This design was run with modified .lib files in place of the original ASAP7 PDK's. Gate delays, capacitances and power were changed (see the excerpt below), so these are not the results of the original ASAP7. The PDK's .lef, .gds and wire RC files are unchanged.

**src/rtl/parity_serial_scheduler.sv**
```systemverilog
// Purpose : round-robin share of one bit-serial parity engine among N_REQ parallel-word requesters.
// Latency : gnt in cycle T, ser_x bits T..T+WIDTH-1 LSB-first, done/parity/done_id in cycle T+WIDTH.
// Backpressure: req is held by the requester until its gnt pulse; req is ignored while a word shifts.
// Option  : define RR_BACK2BACK_EN to arbitrate in DONE as well (no IDLE bubble, WIDTH+1 cycles per word).
module parity_serial_scheduler #(
   parameter int N_REQ = 4,
   parameter int WIDTH = 8,
   parameter int ID_W  = $clog2(N_REQ)
) (
   input  logic                   clk,
   input  logic                   rst_n,
   input  logic [N_REQ-1:0]       req,
   input  logic [N_REQ*WIDTH-1:0] data,
   output logic [N_REQ-1:0]       gnt,
   output logic                   busy,
   output logic                   ser_x,
   output logic                   ser_valid,
   output logic                   done,
   output logic [ID_W-1:0]        done_id,
   output logic                   parity
);

   localparam int CNT_W = (WIDTH > 1) ? $clog2(WIDTH) : 1;

   typedef enum logic [1:0] {
      IDLE  = 2'd0,
      SHIFT = 2'd1,
      DONE  = 2'd2
   } state_t;

   state_t            state;
   state_t            state_nxt;
   logic [WIDTH-1:0]  shreg;
   logic [CNT_W-1:0]  cnt;
   logic              acc;
   logic [ID_W-1:0]   last;
   logic [ID_W-1:0]   winner;
   logic [ID_W-1:0]   idx;
   logic              found;
   logic              load;
   logic              last_bit;

   assign last_bit  = (cnt == CNT_W'(WIDTH - 1));
   assign busy      = (state != IDLE);
   assign ser_valid = (state == SHIFT);
   assign ser_x     = shreg[0];

   // Round-robin search: first set req bit starting just above the last winner, wrapping around.
   always_comb begin
      winner = last;
      found  = 1'b0;
      idx    = '0;
      for (int k = 1; k <= N_REQ; k++) begin
         idx = ID_W'((int'(last) + k) % N_REQ);
         if (!found && req[idx]) begin
            winner = idx;
            found  = 1'b1;
         end
      end
   end

   // Next-state logic; load marks the edge at which a new word is captured and granted.
   always_comb begin
      state_nxt = state;
      load      = 1'b0;
      case (state)
         IDLE: begin
            if (|req) begin
               load      = 1'b1;
               state_nxt = SHIFT;
            end
         end
         SHIFT: begin
            if (last_bit) begin
               state_nxt = DONE;
            end
         end
         DONE: begin
`ifdef RR_BACK2BACK_EN
            if (|req) begin
               load      = 1'b1;
               state_nxt = SHIFT;
            end else begin
               state_nxt = IDLE;
            end
`else
            state_nxt = IDLE;
`endif
         end
         default: state_nxt = IDLE;
      endcase
   end

   // State register.
   always_ff @(posedge clk) begin
      if (!rst_n) begin
         state <= IDLE;
      end else begin
         state <= state_nxt;
      end
   end

   // Datapath: capture word on grant, shift LSB-first while accumulating parity, publish result on last bit.
   always_ff @(posedge clk) begin
      if (!rst_n) begin
         shreg   <= '0;
         cnt     <= '0;
         acc     <= 1'b0;
         last    <= ID_W'(N_REQ - 1);
         gnt     <= '0;
         done    <= 1'b0;
         done_id <= '0;
         parity  <= 1'b0;
      end else begin
         gnt  <= '0;
         done <= 1'b0;
         if (load) begin
            shreg <= data[winner*WIDTH +: WIDTH];
            cnt   <= '0;
            acc   <= 1'b0;
            last  <= winner;
            gnt   <= N_REQ'(1) << winner;
         end else if (state == SHIFT) begin
            acc   <= acc ^ shreg[0];
            shreg <= shreg >> 1;
            cnt   <= cnt + CNT_W'(1);
            if (last_bit) begin
               parity  <= acc ^ shreg[0];
               done_id <= last;
               done    <= 1'b1;
            end
         end
      end
   end

endmodule

```
**config.mk**
```make
export PLATFORM = asap7
export DESIGN_NAME = parity_serial_scheduler
export DESIGN_NICKNAME = d
export VERILOG_FILES = /design/src/rtl/parity_serial_scheduler.sv
export SDC_FILE = /design/constraint.sdc
export NUM_CORES = 1
export LEC_CHECK = 0
export ABC_AREA = 1
export BUFFER_PORTS_ARGS = -buffer_cell BUFx4_ASAP7_75t_R
export CAP_MARGIN = 10
export CORE_MARGIN = 2.5
export CORE_UTILIZATION = 50
export CORNER = WC
export CTS_CLUSTER_DIAMETER = 15
export DETAILED_ROUTE_END_ITERATION = 10
export GPL_TIMING_DRIVEN = 1
export HOLD_SLACK_MARGIN = 3.0
export PLACE_DENSITY = 0.73
export SYNTH_ARGS = -nofsm -noshare
export SYNTH_HDL_FRONTEND = slang
export SYNTH_SLANG_ARGS = --single-unit
export WC_NLDM_LIB_FILES = /design/modified/asap7sc7p5t_AO_RVT_SS_nldm_211120.lib /design/modified/asap7sc7p5t_INVBUF_RVT_SS_nldm_220122.lib /design/modified/asap7sc7p5t_OA_RVT_SS_nldm_211120.lib /design/modified/asap7sc7p5t_SIMPLE_RVT_SS_nldm_211120.lib /design/modified/asap7sc7p5t_SEQ_RVT_SS_nldm_220123.lib
```
**constraint.sdc**
```tcl
# times in ps, capacitances in fF
create_clock -name clk -period 250 [get_ports clk]
set_input_delay 50 -clock clk [delete_from_list [all_inputs] [get_ports clk]]
set_output_delay 50 -clock clk [all_outputs]
set_load 3 [all_outputs]
```
**asap7_excerpts/config.mk**
```make
# From asap7/config.mk (excerpt)
# A value set with ?= is a default, which the design's own settings replace.
export DONT_USE_CELLS          = *x1p*_ASAP7* *xp*_ASAP7*
export DONT_USE_CELLS          += SDF* ICG*
export MIN_ROUTING_LAYER       ?= M2
export MIN_CLK_ROUTING_LAYER   ?= M4
export MAX_ROUTING_LAYER       ?= M7
```
**asap7_excerpts/tech.lef**
```lef
# From asap7/lef/asap7_tech_1x_201209.lef (excerpt)
LAYER M2
  TYPE ROUTING ;
  DIRECTION HORIZONTAL ;
  WIDTH 0.018 ;
  PITCH 0.045 0.036 ;
END M2
LAYER M3
  TYPE ROUTING ;
  DIRECTION VERTICAL ;
  PITCH 0.036 ;
  WIDTH 0.018 ;
END M3
LAYER M4
  TYPE ROUTING ;
  DIRECTION HORIZONTAL ;
  PITCH 0.048 ;
  WIDTH 0.024 ;
END M4
LAYER M5
  TYPE ROUTING ;
  DIRECTION VERTICAL ;
  PITCH 0.048 ;
  WIDTH 0.024 ;
END M5
LAYER M6
  TYPE ROUTING ;
  DIRECTION HORIZONTAL ;
  PITCH 0.064 ;
  WIDTH 0.032 ;
END M6
LAYER M7
  TYPE ROUTING ;
  DIRECTION VERTICAL ;
  PITCH 0.064 ;
  WIDTH 0.032 ;
  TYPE ROUTING ;
  DIRECTION VERTICAL ;
END M7
# From asap7/lef/asap7sc7p5t_28_R_1x_220121a.lef (excerpt)
SITE asap7sc7p5t
  CLASS CORE ;
  SIZE 0.054 BY 0.270 ;
END asap7sc7p5t
```
**asap7_excerpts/setRC.tcl**
```tcl
# From asap7/setRC.tcl (excerpt)
# Resistance in kohm and capacitance in fF, per um of wire. Final timing uses extracted values instead.
set_layer_rc -layer M2 -resistance 4.62311E-02 -capacitance 1.84542E-01
set_layer_rc -layer M3 -resistance 3.63251E-02 -capacitance 1.53955E-01
set_layer_rc -layer M4 -resistance 2.03083E-02 -capacitance 1.89434E-01
set_layer_rc -layer M5 -resistance 1.93005E-02 -capacitance 1.71593E-01
set_layer_rc -layer M6 -resistance 1.18619E-02 -capacitance 1.76146E-01
set_layer_rc -layer M7 -resistance 1.25311E-02 -capacitance 1.47030E-01
set_wire_rc -signal -resistance 3.23151E-02 -capacitance 1.73323E-01
set_wire_rc -clock -resistance 5.13971E-02 -capacitance 1.44549E-01
```
**asap7_excerpts/modified/cells.lib**
```liberty
/* Modified .lib (not the original ASAP7 values) */
/* An excerpt, not the whole library; the values are the modified ones that the flow read. Cells:
   for some kinds of gate, the type with the most instances after synthesis. Some cells of the worst
   setup path after layout are included. Some of that path's arcs have their delay table, with only
   the index points near the path's slews and loads. Further tables are examples, with their first
   few index points only. Units and nominal conditions, the same in each file, are given once. Other
   cells, attributes and tables are omitted. */
/* /design/modified/asap7sc7p5t_AO_RVT_SS_nldm_211120.lib (modified) */
library (asap7sc7p5t_AO_RVT_SS_nldm_211120) {
  delay_model : table_lookup;
  capacitive_load_unit (1,ff);
  leakage_power_unit : "1pW";
  time_unit : "1ps";
  voltage_unit : "1V";
  nom_voltage : 0.63;
  lu_table_template (delay_template_7x7_x1) {
    variable_1 : input_net_transition;
    variable_2 : total_output_net_capacitance;
  }
  power_lut_template (power_template_7x7_x1) {
    variable_1 : input_transition_time;
    variable_2 : total_output_net_capacitance;
  }
  cell (AOI21x1_ASAP7_75t_R) {
    area : 0.11664;
    leakage_power () {
      value : 2224.79;
    }
    pin (Y) {
      direction : output;
      function : "(!A1 * !B) + (!A2 * !B)";
      timing () {
        related_pin : "A1";
        timing_sense : negative_unate;
        timing_type : combinational;
        cell_rise (delay_template_7x7_x1) {
          index_1 ("5, 10");
          index_2 ("0.36, 0.72, 1.44");
          values ( \
            "6.26314, 7.5414, 10.0026", \
            "6.88137, 8.16894, 10.6658" \
          );
        }
      }
      internal_power () {
        related_pin : "B";
        when : "(!A1 * !A2)";
        rise_power (power_template_7x7_x1) {
          index_1 ("5, 10");
          index_2 ("0.36, 0.72, 1.44");
          values ( \
            "0.112365, 0.113741, 0.115079", \
            "0.110429, 0.111158, 0.113052" \
          );
        }
      }
    }
    pin (A1) {
      direction : input;
      capacitance : 0.792677;
      rise_capacitance : 0.786024;
      fall_capacitance : 0.792677;
    }
    pin (A2) {
      direction : input;
      capacitance : 0.681721;
      rise_capacitance : 0.681721;
      fall_capacitance : 0.679989;
    }
    pin (B) {
      direction : input;
      capacitance : 0.821089;
      rise_capacitance : 0.821089;
      fall_capacitance : 0.819465;
    }
  }
}
/* /design/modified/asap7sc7p5t_INVBUF_RVT_SS_nldm_220122.lib (modified) */
library (asap7sc7p5t_INVBUF_RVT_SS_nldm_211120) {
  lu_table_template (delay_template_7x7_x1) {
    variable_1 : input_net_transition;
    variable_2 : total_output_net_capacitance;
  }
  power_lut_template (power_template_7x7_x1) {
    variable_1 : input_transition_time;
    variable_2 : total_output_net_capacitance;
  }
  cell (BUFx2_ASAP7_75t_R) {
    area : 0.0729;
    leakage_power () {
      value : 2281.94;
    }
    pin (Y) {
      direction : output;
      function : "A";
    }
    pin (A) {
      direction : input;
      capacitance : 0.339355;
      rise_capacitance : 0.339355;
      fall_capacitance : 0.339271;
    }
  }
  cell (BUFx4_ASAP7_75t_R) {
    area : 0.10206;
    pin (Y) {
      direction : output;
      function : "A";
      timing () {
        related_pin : "A";
        timing_sense : positive_unate;
        timing_type : combinational;
        cell_fall (delay_template_7x7_x1) {
          index_1 ("20, 40");
          index_2 ("2.88, 5.76");
          values ( \
            "32.7394, 36.7981", \
            "38.1901, 42.2058" \
          );
        }
      }
    }
    pin (A) {
      direction : input;
      capacitance : 0.342628;
      rise_capacitance : 0.342628;
      fall_capacitance : 0.342125;
    }
  }
  cell (INVx1_ASAP7_75t_R) {
    area : 0.04374;
    leakage_power () {
      value : 968.806;
    }
    pin (Y) {
      direction : output;
      function : "!A";
      timing () {
        related_pin : "A";
        timing_sense : negative_unate;
        timing_type : combinational;
        cell_rise (delay_template_7x7_x1) {
          index_1 ("20, 40");
          index_2 ("1.44, 2.88");
          values ( \
            "11.2161, 16.4167", \
            "15.0227, 20.6672" \
          );
        }
      }
      internal_power () {
        related_pin : "A";
        rise_power (power_template_7x7_x1) {
          index_1 ("5, 10");
          index_2 ("0.72, 1.44, 2.88");
          values ( \
            "0.0786203, 0.079834, 0.0806968", \
            "0.0763728, 0.0781028, 0.0791198" \
          );
        }
      }
    }
    pin (A) {
      direction : input;
      capacitance : 0.538252;
      rise_capacitance : 0.538252;
      fall_capacitance : 0.537644;
    }
  }
}
/* /design/modified/asap7sc7p5t_OA_RVT_SS_nldm_211120.lib (modified) */
library (asap7sc7p5t_OA_RVT_SS_nldm_211120) {
  lu_table_template (delay_template_7x7_x1) {
    variable_1 : input_net_transition;
    variable_2 : total_output_net_capacitance;
  }
  cell (OA21x2_ASAP7_75t_R) {
    area : 0.10206;
    leakage_power () {
      value : 3568.82;
    }
    pin (Y) {
      direction : output;
      function : "(A1 * B) + (A2 * B)";
      timing () {
        related_pin : "A1";
        timing_sense : positive_unate;
        timing_type : combinational;
        cell_rise (delay_template_7x7_x1) {
          index_1 ("5, 10");
          index_2 ("1.44, 2.88");
          values ( \
            "29.5934, 35.2795", \
            "31.0938, 36.7878" \
          );
        }
      }
    }
    pin (A1) {
      direction : input;
      capacitance : 0.441184;
      rise_capacitance : 0.437165;
      fall_capacitance : 0.441184;
    }
    pin (A2) {
      direction : input;
      capacitance : 0.466915;
      rise_capacitance : 0.466915;
      fall_capacitance : 0.466245;
    }
    pin (B) {
      direction : input;
      capacitance : 0.457183;
      rise_capacitance : 0.457183;
      fall_capacitance : 0.45197;
    }
  }
}
/* /design/modified/asap7sc7p5t_SIMPLE_RVT_SS_nldm_211120.lib (modified) */
library (asap7sc7p5t_SIMPLE_RVT_SS_nldm_211120) {
  lu_table_template (delay_template_7x7_x1) {
    variable_1 : input_net_transition;
    variable_2 : total_output_net_capacitance;
  }
  cell (AND3x1_ASAP7_75t_R) {
    area : 0.08748;
    leakage_power () {
      value : 2427.56;
    }
    pin (Y) {
      direction : output;
      function : "(A * B * C)";
      timing () {
        related_pin : "A";
        timing_sense : positive_unate;
        timing_type : combinational;
        cell_rise (delay_template_7x7_x1) {
          index_1 ("5, 10");
          index_2 ("0.72, 1.44, 2.88");
          values ( \
            "19.0942, 22.5677, 28.5937", \
            "19.8149, 23.2679, 29.3112" \
          );
        }
      }
    }
    pin (A) {
      direction : input;
      capacitance : 0.378581;
      rise_capacitance : 0.377462;
      fall_capacitance : 0.378581;
    }
    pin (B) {
      direction : input;
      capacitance : 0.352682;
      rise_capacitance : 0.352682;
      fall_capacitance : 0.346369;
    }
    pin (C) {
      direction : input;
      capacitance : 0.352137;
      rise_capacitance : 0.352137;
      fall_capacitance : 0.344604;
    }
  }
  cell (NAND2x1_ASAP7_75t_R) {
    area : 0.08748;
    leakage_power () {
      value : 1295.27;
    }
    pin (Y) {
      direction : output;
      function : "(!A) + (!B)";
      timing () {
        related_pin : "A";
        timing_sense : negative_unate;
        timing_type : combinational;
        cell_rise (delay_template_7x7_x1) {
          index_1 ("5, 10");
          index_2 ("0.72, 1.44");
          values ( \
            "12.5298, 16.5029", \
            "13.9062, 17.9133" \
          );
        }
      }
    }
    pin (A) {
      direction : input;
      capacitance : 0.758417;
      rise_capacitance : 0.758417;
      fall_capacitance : 0.731784;
    }
    pin (B) {
      direction : input;
      capacitance : 0.758044;
      rise_capacitance : 0.757969;
      fall_capacitance : 0.758044;
    }
  }
  cell (NOR2x1_ASAP7_75t_R) {
    area : 0.08748;
    leakage_power () {
      value : 1393.11;
    }
    pin (Y) {
      direction : output;
      function : "(!A * !B)";
    }
    pin (A) {
      direction : input;
      capacitance : 0.676948;
      rise_capacitance : 0.657426;
      fall_capacitance : 0.676948;
    }
    pin (B) {
      direction : input;
      capacitance : 0.688071;
      rise_capacitance : 0.688071;
      fall_capacitance : 0.68683;
    }
  }
  cell (NOR2x2_ASAP7_75t_R) {
    area : 0.1458;
    pin (Y) {
      direction : output;
      function : "(!A * !B)";
      timing () {
        related_pin : "B";
        timing_sense : negative_unate;
        timing_type : combinational;
        cell_fall (delay_template_7x7_x1) {
          index_1 ("10, 20, 40");
          index_2 ("5.76, 11.52");
          values ( \
            "17.8945, 28.8199", \
            "20.7138, 31.7788", \
            "26.5974, 37.5842" \
          );
        }
      }
    }
    pin (A) {
      direction : input;
      capacitance : 1.30329;
      rise_capacitance : 1.26615;
      fall_capacitance : 1.30329;
    }
    pin (B) {
      direction : input;
      capacitance : 1.3876;
      rise_capacitance : 1.3876;
      fall_capacitance : 1.38578;
    }
  }
  cell (XOR2x2_ASAP7_75t_R) {
    area : 0.16038;
    leakage_power () {
      value : 4377.73;
    }
    pin (Y) {
      direction : output;
      function : "(A * !B) + (!A * B)";
      timing () {
        related_pin : "A";
        timing_sense : positive_unate;
        timing_type : combinational;
        when : "!B";
        cell_rise (delay_template_7x7_x1) {
          index_1 ("5, 10, 20");
          index_2 ("1.44, 2.88, 5.76");
          values ( \
            "18.79, 22.2631, 28.2471", \
            "19.6186, 23.0842, 29.064", \
            "21.0458, 24.5113, 30.4815" \
          );
        }
      }
    }
    pin (A) {
      direction : input;
      capacitance : 0.804892;
      rise_capacitance : 0.744332;
      fall_capacitance : 0.804892;
    }
    pin (B) {
      direction : input;
      capacitance : 0.856098;
      rise_capacitance : 0.856098;
      fall_capacitance : 0.848494;
    }
  }
}
/* /design/modified/asap7sc7p5t_SEQ_RVT_SS_nldm_220123.lib (modified) */
library (asap7sc7p5t_SEQ_RVT_SS_nldm_220123) {
  lu_table_template (delay_template_7x7) {
    variable_1 : input_net_transition;
    variable_2 : total_output_net_capacitance;
  }
  power_lut_template (passive_power_template_7x1) {
    variable_1 : input_transition_time;
  }
  cell (DFFHQNx1_ASAP7_75t_R) {
    area : 0.2916;
    leakage_power () {
      value : 5131.63;
    }
    pin (QN) {
      direction : output;
      function : "IQN";
      timing () {
        related_pin : "CLK";
        timing_sense : non_unate;
        timing_type : rising_edge;
        cell_fall (delay_template_7x7) {
          index_1 ("20, 40, 80");
          index_2 ("0.72, 1.44, 2.88, 5.76");
          values ( \
            "42.3937, 47.127, 54.5834, 65.4434", \
            "46.2878, 51.0187, 58.4769, 69.3388", \
            "52.3522, 57.0781, 64.5331, 75.3939" \
          );
        }
      }
    }
    pin (CLK) {
      direction : input;
      capacitance : 0.361777;
      rise_capacitance : 0.361719;
      fall_capacitance : 0.361777;
      internal_power () {
        when : "(!D * !QN)";
        fall_power (passive_power_template_7x1) {
          index_1 ("5, 10");
          values ( \
            "0.370068, 0.368343" \
          );
        }
      }
    }
    pin (D) {
      direction : input;
      capacitance : 0.425028;
      rise_capacitance : 0.425028;
      fall_capacitance : 0.420112;
    }
    ff (IQN,IQNN) {
      clocked_on : "CLK";
      next_state : "!D";
    }
  }
}
```
(results with the modified .lib)
### Word level (Yosys, flattened, before mapping)

Cells that the tools add are included.

* input port bits: 38
* word-level logic and storage cells: 66
* output and inout port bits: 11
* register bits after elaboration: 24

* shifts and indexed selects: 2
* equal/unequal tests: 4
* order comparisons: 4
* reductions and logical operators: 15
* add/subtract/negate cells: 5
* bitwise gates (word level): 4
* mux-type cells: 23

Operators by type and width (number)
* 32-bit by 6-bit variable part select with 8-bit output: 1
* 8-bit two-way mux: 2
* 2-bit by 3-bit less-than comparator with 1-bit output (second input constant): 4
* 2-bit two-way mux: 6
* 1-bit two-way mux: 10
* 1-bit binary-select mux with 2-bit select: 4
* 2-bit by 1-bit adder with 2-bit output (second input constant): 2
* 2-bit adder (second input constant): 2
* 2-bit one-hot mux with 2 select lines: 1
* 2-bit AND reduction: 2
* 2-bit nonzero test: 2
* 4-bit OR reduction: 1
* 1-bit by 2-bit left shift with 4-bit output (first input constant): 1
* 3-bit by 1-bit adder with 3-bit output (second input constant): 1
* 3-bit equality test (second input constant): 1
* 1-bit logical AND: 3
* 1-bit logical NOT: 3
* 1-bit NOT: 3
* 3-bit AND reduction: 1
* 3-bit OR reduction: 1
* 2-bit by 1-bit equality test with 1-bit output (second input constant): 1
* 2-bit logical NOT: 1
* 2-bit by 1-bit != test with 1-bit output (second input constant): 1
* 2-bit != test (second input constant): 1
* 2 further kinds: 2

### Longest topological paths before layout

* depth after elaboration: 15
* depth in mapped cells: 11
* gate-level depth less buffers: 10

### Worst setup path before layout

OpenSTA, ideal clock, no wires.

* path type: reg2reg
* start point: register last[0]
* end point: register gnt[1]
* cell stages (with the launch flop): 8
* slack: 61.7 ps
* library setup time: 15.1 ps
* data arrival time: 173.2 ps
* path buffers: 3
* cells stage by stage: DFFHQNx1 -> BUFx12f -> NAND2x2 -> AOI21x1 -> AOI21x1 -> BUFx12f -> AND3x1 -> BUFx3

* word-level cells in the longest chain between the ends: 14
* elaborated cells between the ends (all ways): 26
* classes of those cells: 4 x add/sub; 1 x shift; 15 x mux; 6 x reduce/logical

Ends and longest elaborated chain
* start: declaration: line 36 `logic [ID_W-1:0] last;`
* start signal: assignment: line 109 `last <= ID_W'(N_REQ - 1);`
* start signal: assignment: line 121 `last <= winner;`
* 2-bit by 1-bit adder with 2-bit output: line 54 `idx = ID_W'((int'(last) + k) % N_REQ);`
* 1-bit binary-select mux with 2-bit select: line 55 `if (!found && req[idx]) begin`
* 1-bit two-way mux (implied by the code): line 55
* 1-bit two-way mux: line 55
* 1-bit logical NOT: line 55
* 1-bit logical AND: line 55
* 1-bit two-way mux: line 55
* 1-bit logical NOT: line 55
* 1-bit logical AND: line 55
* 1-bit two-way mux: line 55
* 1-bit logical NOT: line 55
* 1-bit logical AND: line 55
* 2-bit two-way mux *: line 55
* 1-bit by 2-bit left shift with 4-bit output *: line 122 `gnt <= N_REQ'(1) << winner;`
* end signal: assignment: line 122
* end: declaration: line 14 `output logic [N_REQ-1:0] gnt,`

Every way passes the cells marked *; elsewhere a longest branch is shown, timed or not. The select of a mux whose other input is x is not followed.
A chain may end at the register's enable or synchronous reset.

### Final worst setup path

* start point: register state[1]
* end point: output port ser_valid

* word-level cells in the longest chain between the ends: 1

Ends and longest elaborated chain
* start: declaration: line 31 `state_t state;`
* start signal: assignment: line 99 `state <= state_nxt;`
* 2-bit by 1-bit equality test with 1-bit output: line 45 `assign ser_valid = (state == SHIFT);`
* end: declaration: line 17 `output logic ser_valid,`

No other way between the ends.

### The excerpt's cells in the synthesized netlist

Cells by type
* INVx1: number 78, area 3.412 um^2
* AOI21x1: number 43, area 5.016 um^2
* DFFHQNx1: number 24, area 6.998 um^2
* NOR2x1: number 16, area 1.400 um^2
* AND3x1: number 14, area 1.225 um^2
* BUFx2: number 10, area 0.729 um^2
* NAND2x1: number 4, area 0.350 um^2
* OA21x2: number 2, area 0.204 um^2
* XOR2x2: number 1, area 0.160 um^2
* types not in the excerpt (11): number 38, area 5.715 um^2
* total: number 230, area 25.209 um^2

### Slew, load and delay along the final worst setup path

Loads are pin plus wire capacitance. Wire resistance can move a delay away from a plain table lookup.

* path type: reg2out
* launch clock arrival: 47.8 ps

Arc by arc
* DFFHQNx1: pins CLK->QN, transitions rise->fall, input wire delay 0.0 ps, input transition 39.3 ps, load capacitance 1.64 fF, cell delay 51.9 ps
* INVx1: pins A->Y, transitions fall->rise, input wire delay 0.1 ps, input transition 24.2 ps, load capacitance 2.02 fF, cell delay 14.1 ps
* NOR2x2: pins B->Y, transitions rise->fall, input wire delay 0.2 ps, input transition 19.9 ps, load capacitance 5.96 fF, cell delay 20.8 ps
* BUFx4: pins A->Y, transitions fall->fall, input wire delay 0.4 ps, input transition 31.8 ps, load capacitance 3.23 fF, cell delay 36.3 ps

* data arrival time: 172.0 ps
* data required time: 200.0 ps
* slack: 28.0 ps

(results with the modified .lib)
==> out/qor.yml <==
grt_pass1_wl_um: 772
clockPowerShare_pct: 16.6
finalHoldViolCount: 0
dpl.cell_count: 313
ant_nets: 0
mostFrequentLayoutCells: "INVx1 (78), BUFx4 (48), AOI21x1 (43), DFFHQNx1 (24), NOR2x1 (15)"
dp_hpwl_um: 415
final_cells: 317
clkTransAtPathRegs_ps: 39
slew_headroom_pct: 72.6
multi_input_area_sq_um: 12.6
ys_seq_area_share_pct: 27.8
outcome: "complete, no violations"
insertedDiodeCount: 0
clk_latency_ps: 48
hp-start: "rst_n"
combPwrFrac_pct: 38.1
crit_type: "flip-flop to primary output"
wl_per_cell_um: 1.46
overflow: 0
avgSynthCellArea_sq_um: 0.110
num_io_pins: 49
rows: 25
synth_area_sq_um: 25.2
die_h_um: 12.1
vdd_drop_max_uv: 1740
nets: 306
cp-start-kind: "flip-flop"
cts_setup_buffers: 0
finalClockSkew_ps: 3.65
slew_viol_final: 0
cap_violations: 0
synth-seq-cells: 24
r2r-start: "last[0]$_SDFFE_PN1P_"
hold_class: "primary input to flip-flop"
setup_viol_count_final: 0
critical_path_required_ps: 200
grt.total_usage_pct: 3.99
drc: 0
cell_internal_pwr_uw: 119
fp.dieArea_sq_um: 146
gp_congestion: 0.507
cts_made_buffers: 3
p_leak_nw: 458
first_pass_iters: 2
grt_pass1_vias: 1693
path_cells: "INVx1 -> NOR2x2 -> BUFx4"
start_util_pct: 53.2
worst_slew_pin_slew_ps: 87.6
setup_tns_ps: 0
synth_fp_nets: 268
arrival_ps: 172
die_w_um: 12.1
postRouteWirelength_um: 463
hold_path_depth: 2
cp_max_fo: 10
max_freq_mhz: 4510
seq_area_sq_um: 7.00
layout-drive-gt1-share_pct: 24.7
root_buffer: "BUFx2"
cp_slowest_cell: "DFFHQNx1"
regToRegSetupSlack_ps: 37
cts.path.max_buffers: 2
fin_crit_ps: 222
io_buffer_count: 48
powerDensity_nw_per_um2: 6450
cts.sink_count: 24
whs_endpoint: "done$_SDFF_PP0_"
r2r_cells: 7
grt_max_degree: 18
area_growth_syn_to_layout_pct: 20.4
cts_tree: "built"
vias_per_cell: 5.43
max_stage_delay_ps: 52
vias: 1720
htree_levels: 1
p_seq_share_pct: 45.3
p_sw_uw: 75.9
final_common_cell: "INVx1"
switching_share_pct: 38.8
core_sq_um: 47.4
reg2reg_to: "shreg[6]$_SDFFE_PN0P_"
first_iter_violations: 29
syn_inst: 230
endpoint_kind: "primary output"
fin_crit_sh_pct: 88.8
rsz0062_at_grt: "no"
fill_cells: 268
yosysWarningCount: 1
ys_types: 20
## layout make-up
class                           count  area share (%)
Multi-Input combinational cell    108            41.5
Sequential cell                    24            23.1
Timing Repair Buffer               52            18.1
Inverter                           79            11.4
Tap cell                           50            4.80
Clock buffer                        4            1.20
## state kept, by name, summed over array words and instances (netlist names)
signal and count:
acc 1, done_id 2, shreg 8, gnt 4, cnt 3, done 1
last 2, parity 1, state 2
## synth_stat cells
library cell / instances / area share (%)
AND2x2: 4 / 1.4
AND3x1: 14 / 4.9
AO21x1: 5 / 1.7
AO32x1: 1 / 0.46
AOI211x1: 8 / 5.6
AOI21x1: 43 / 20
AOI221x1: 7 / 5.7
AOI22x1: 2 / 1.2
BUFx12f: 3 / 3.1
BUFx2: 10 / 2.9
BUFx3: 3 / 1.0
BUFx6f: 3 / 1.7
DFFHQNx1: 24 / 28
INVx1: 78 / 14
INVx2: 1 / 0.23
NAND2x1: 4 / 1.4
NAND2x2: 1 / 0.58
NOR2x1: 16 / 5.6
OA21x2: 2 / 0.81
XOR2x2: 1 / 0.64
## timing repair
action	4_1_cts	5_1_grt
hold endpoints to repair	0	0
hold buffers	0	0
endpoints found under the setup margin	0	1
gates resized for setup	0	1
## worst max-delay path by stage
stage,start,endpoint,slack (ps),depth (start not counted)
after floorplan,last[0]$_SDFFE_PN1P_,gnt[1]$_SDFF_PP0_,62,7
after global placement,req[1],shreg[6]$_SDFFE_PN0P_,39,9
after detailed placement,req[1],shreg[4]$_SDFFE_PN0P_,39,9
after CTS,state[1]$_SDFFE_PN0P_,ser_valid,10,3
after global routing,state[1]$_SDFFE_PN0P_,ser_valid,16,3
final,state[1]$_SDFFE_PN0P_,ser_valid,28,3
## power by group through the flow
stage / registers (mW) / logic (mW) / clock network [mW]
5_1_grt: 0.0890 / 0.0812 / 0.0363
2_1_floorplan: 0.0890 / 0.0659 / 0
4_1_cts: 0.0885 / 0.0758 / 0.0334
6_report: 0.0886 / 0.0746 / 0.0326
3_5_place_dp: 0.0915 / 0.0755 / 0
3_3_place_gp: 0.0914 / 0.0749 / 0
## worst max-delay path: cells and delay by family, from the launching register on
family                 cells  cell delay [ps]
buffers and inverters      2               50
flip-flops                 1               52
AND/OR/NAND/NOR            1               21
## per-layer routing
metal	vias up	wire [um]	track usage (%)
M7	-	0	0
M6	0	0	0
M5	0	48	2.85
M4	31	39	1.80
M3	58	201	7.05
M2	858	174	7.95
M1	773	-	-
## metrics by stage
stage               total power [mW]  area [sq um]  hold WS (ps)  util [%]  worst slack, ps
global placement               0.166          29.9          39.4      63.2             39.2
floorplan                      0.155          25.2          38.0         -             61.7
detailed placement             0.167          29.9          39.7      63.2             38.6
finish                         0.196          30.4          29.2      64.1             28.0
global route                   0.207          30.4          25.6      64.1             16.3
CTS                            0.198          30.3          27.9      63.9             9.66
## cell families after synthesis
group	Yosys count	share of synthesized area, %
buffers and inverters	98	22.6
AO/OA/AOI/OAI	68	35.3
AND/OR/NAND/NOR	39	13.8
flip-flops	24	27.8
XOR/XNOR	1	0.636
(Power assumes the default switching activity.)
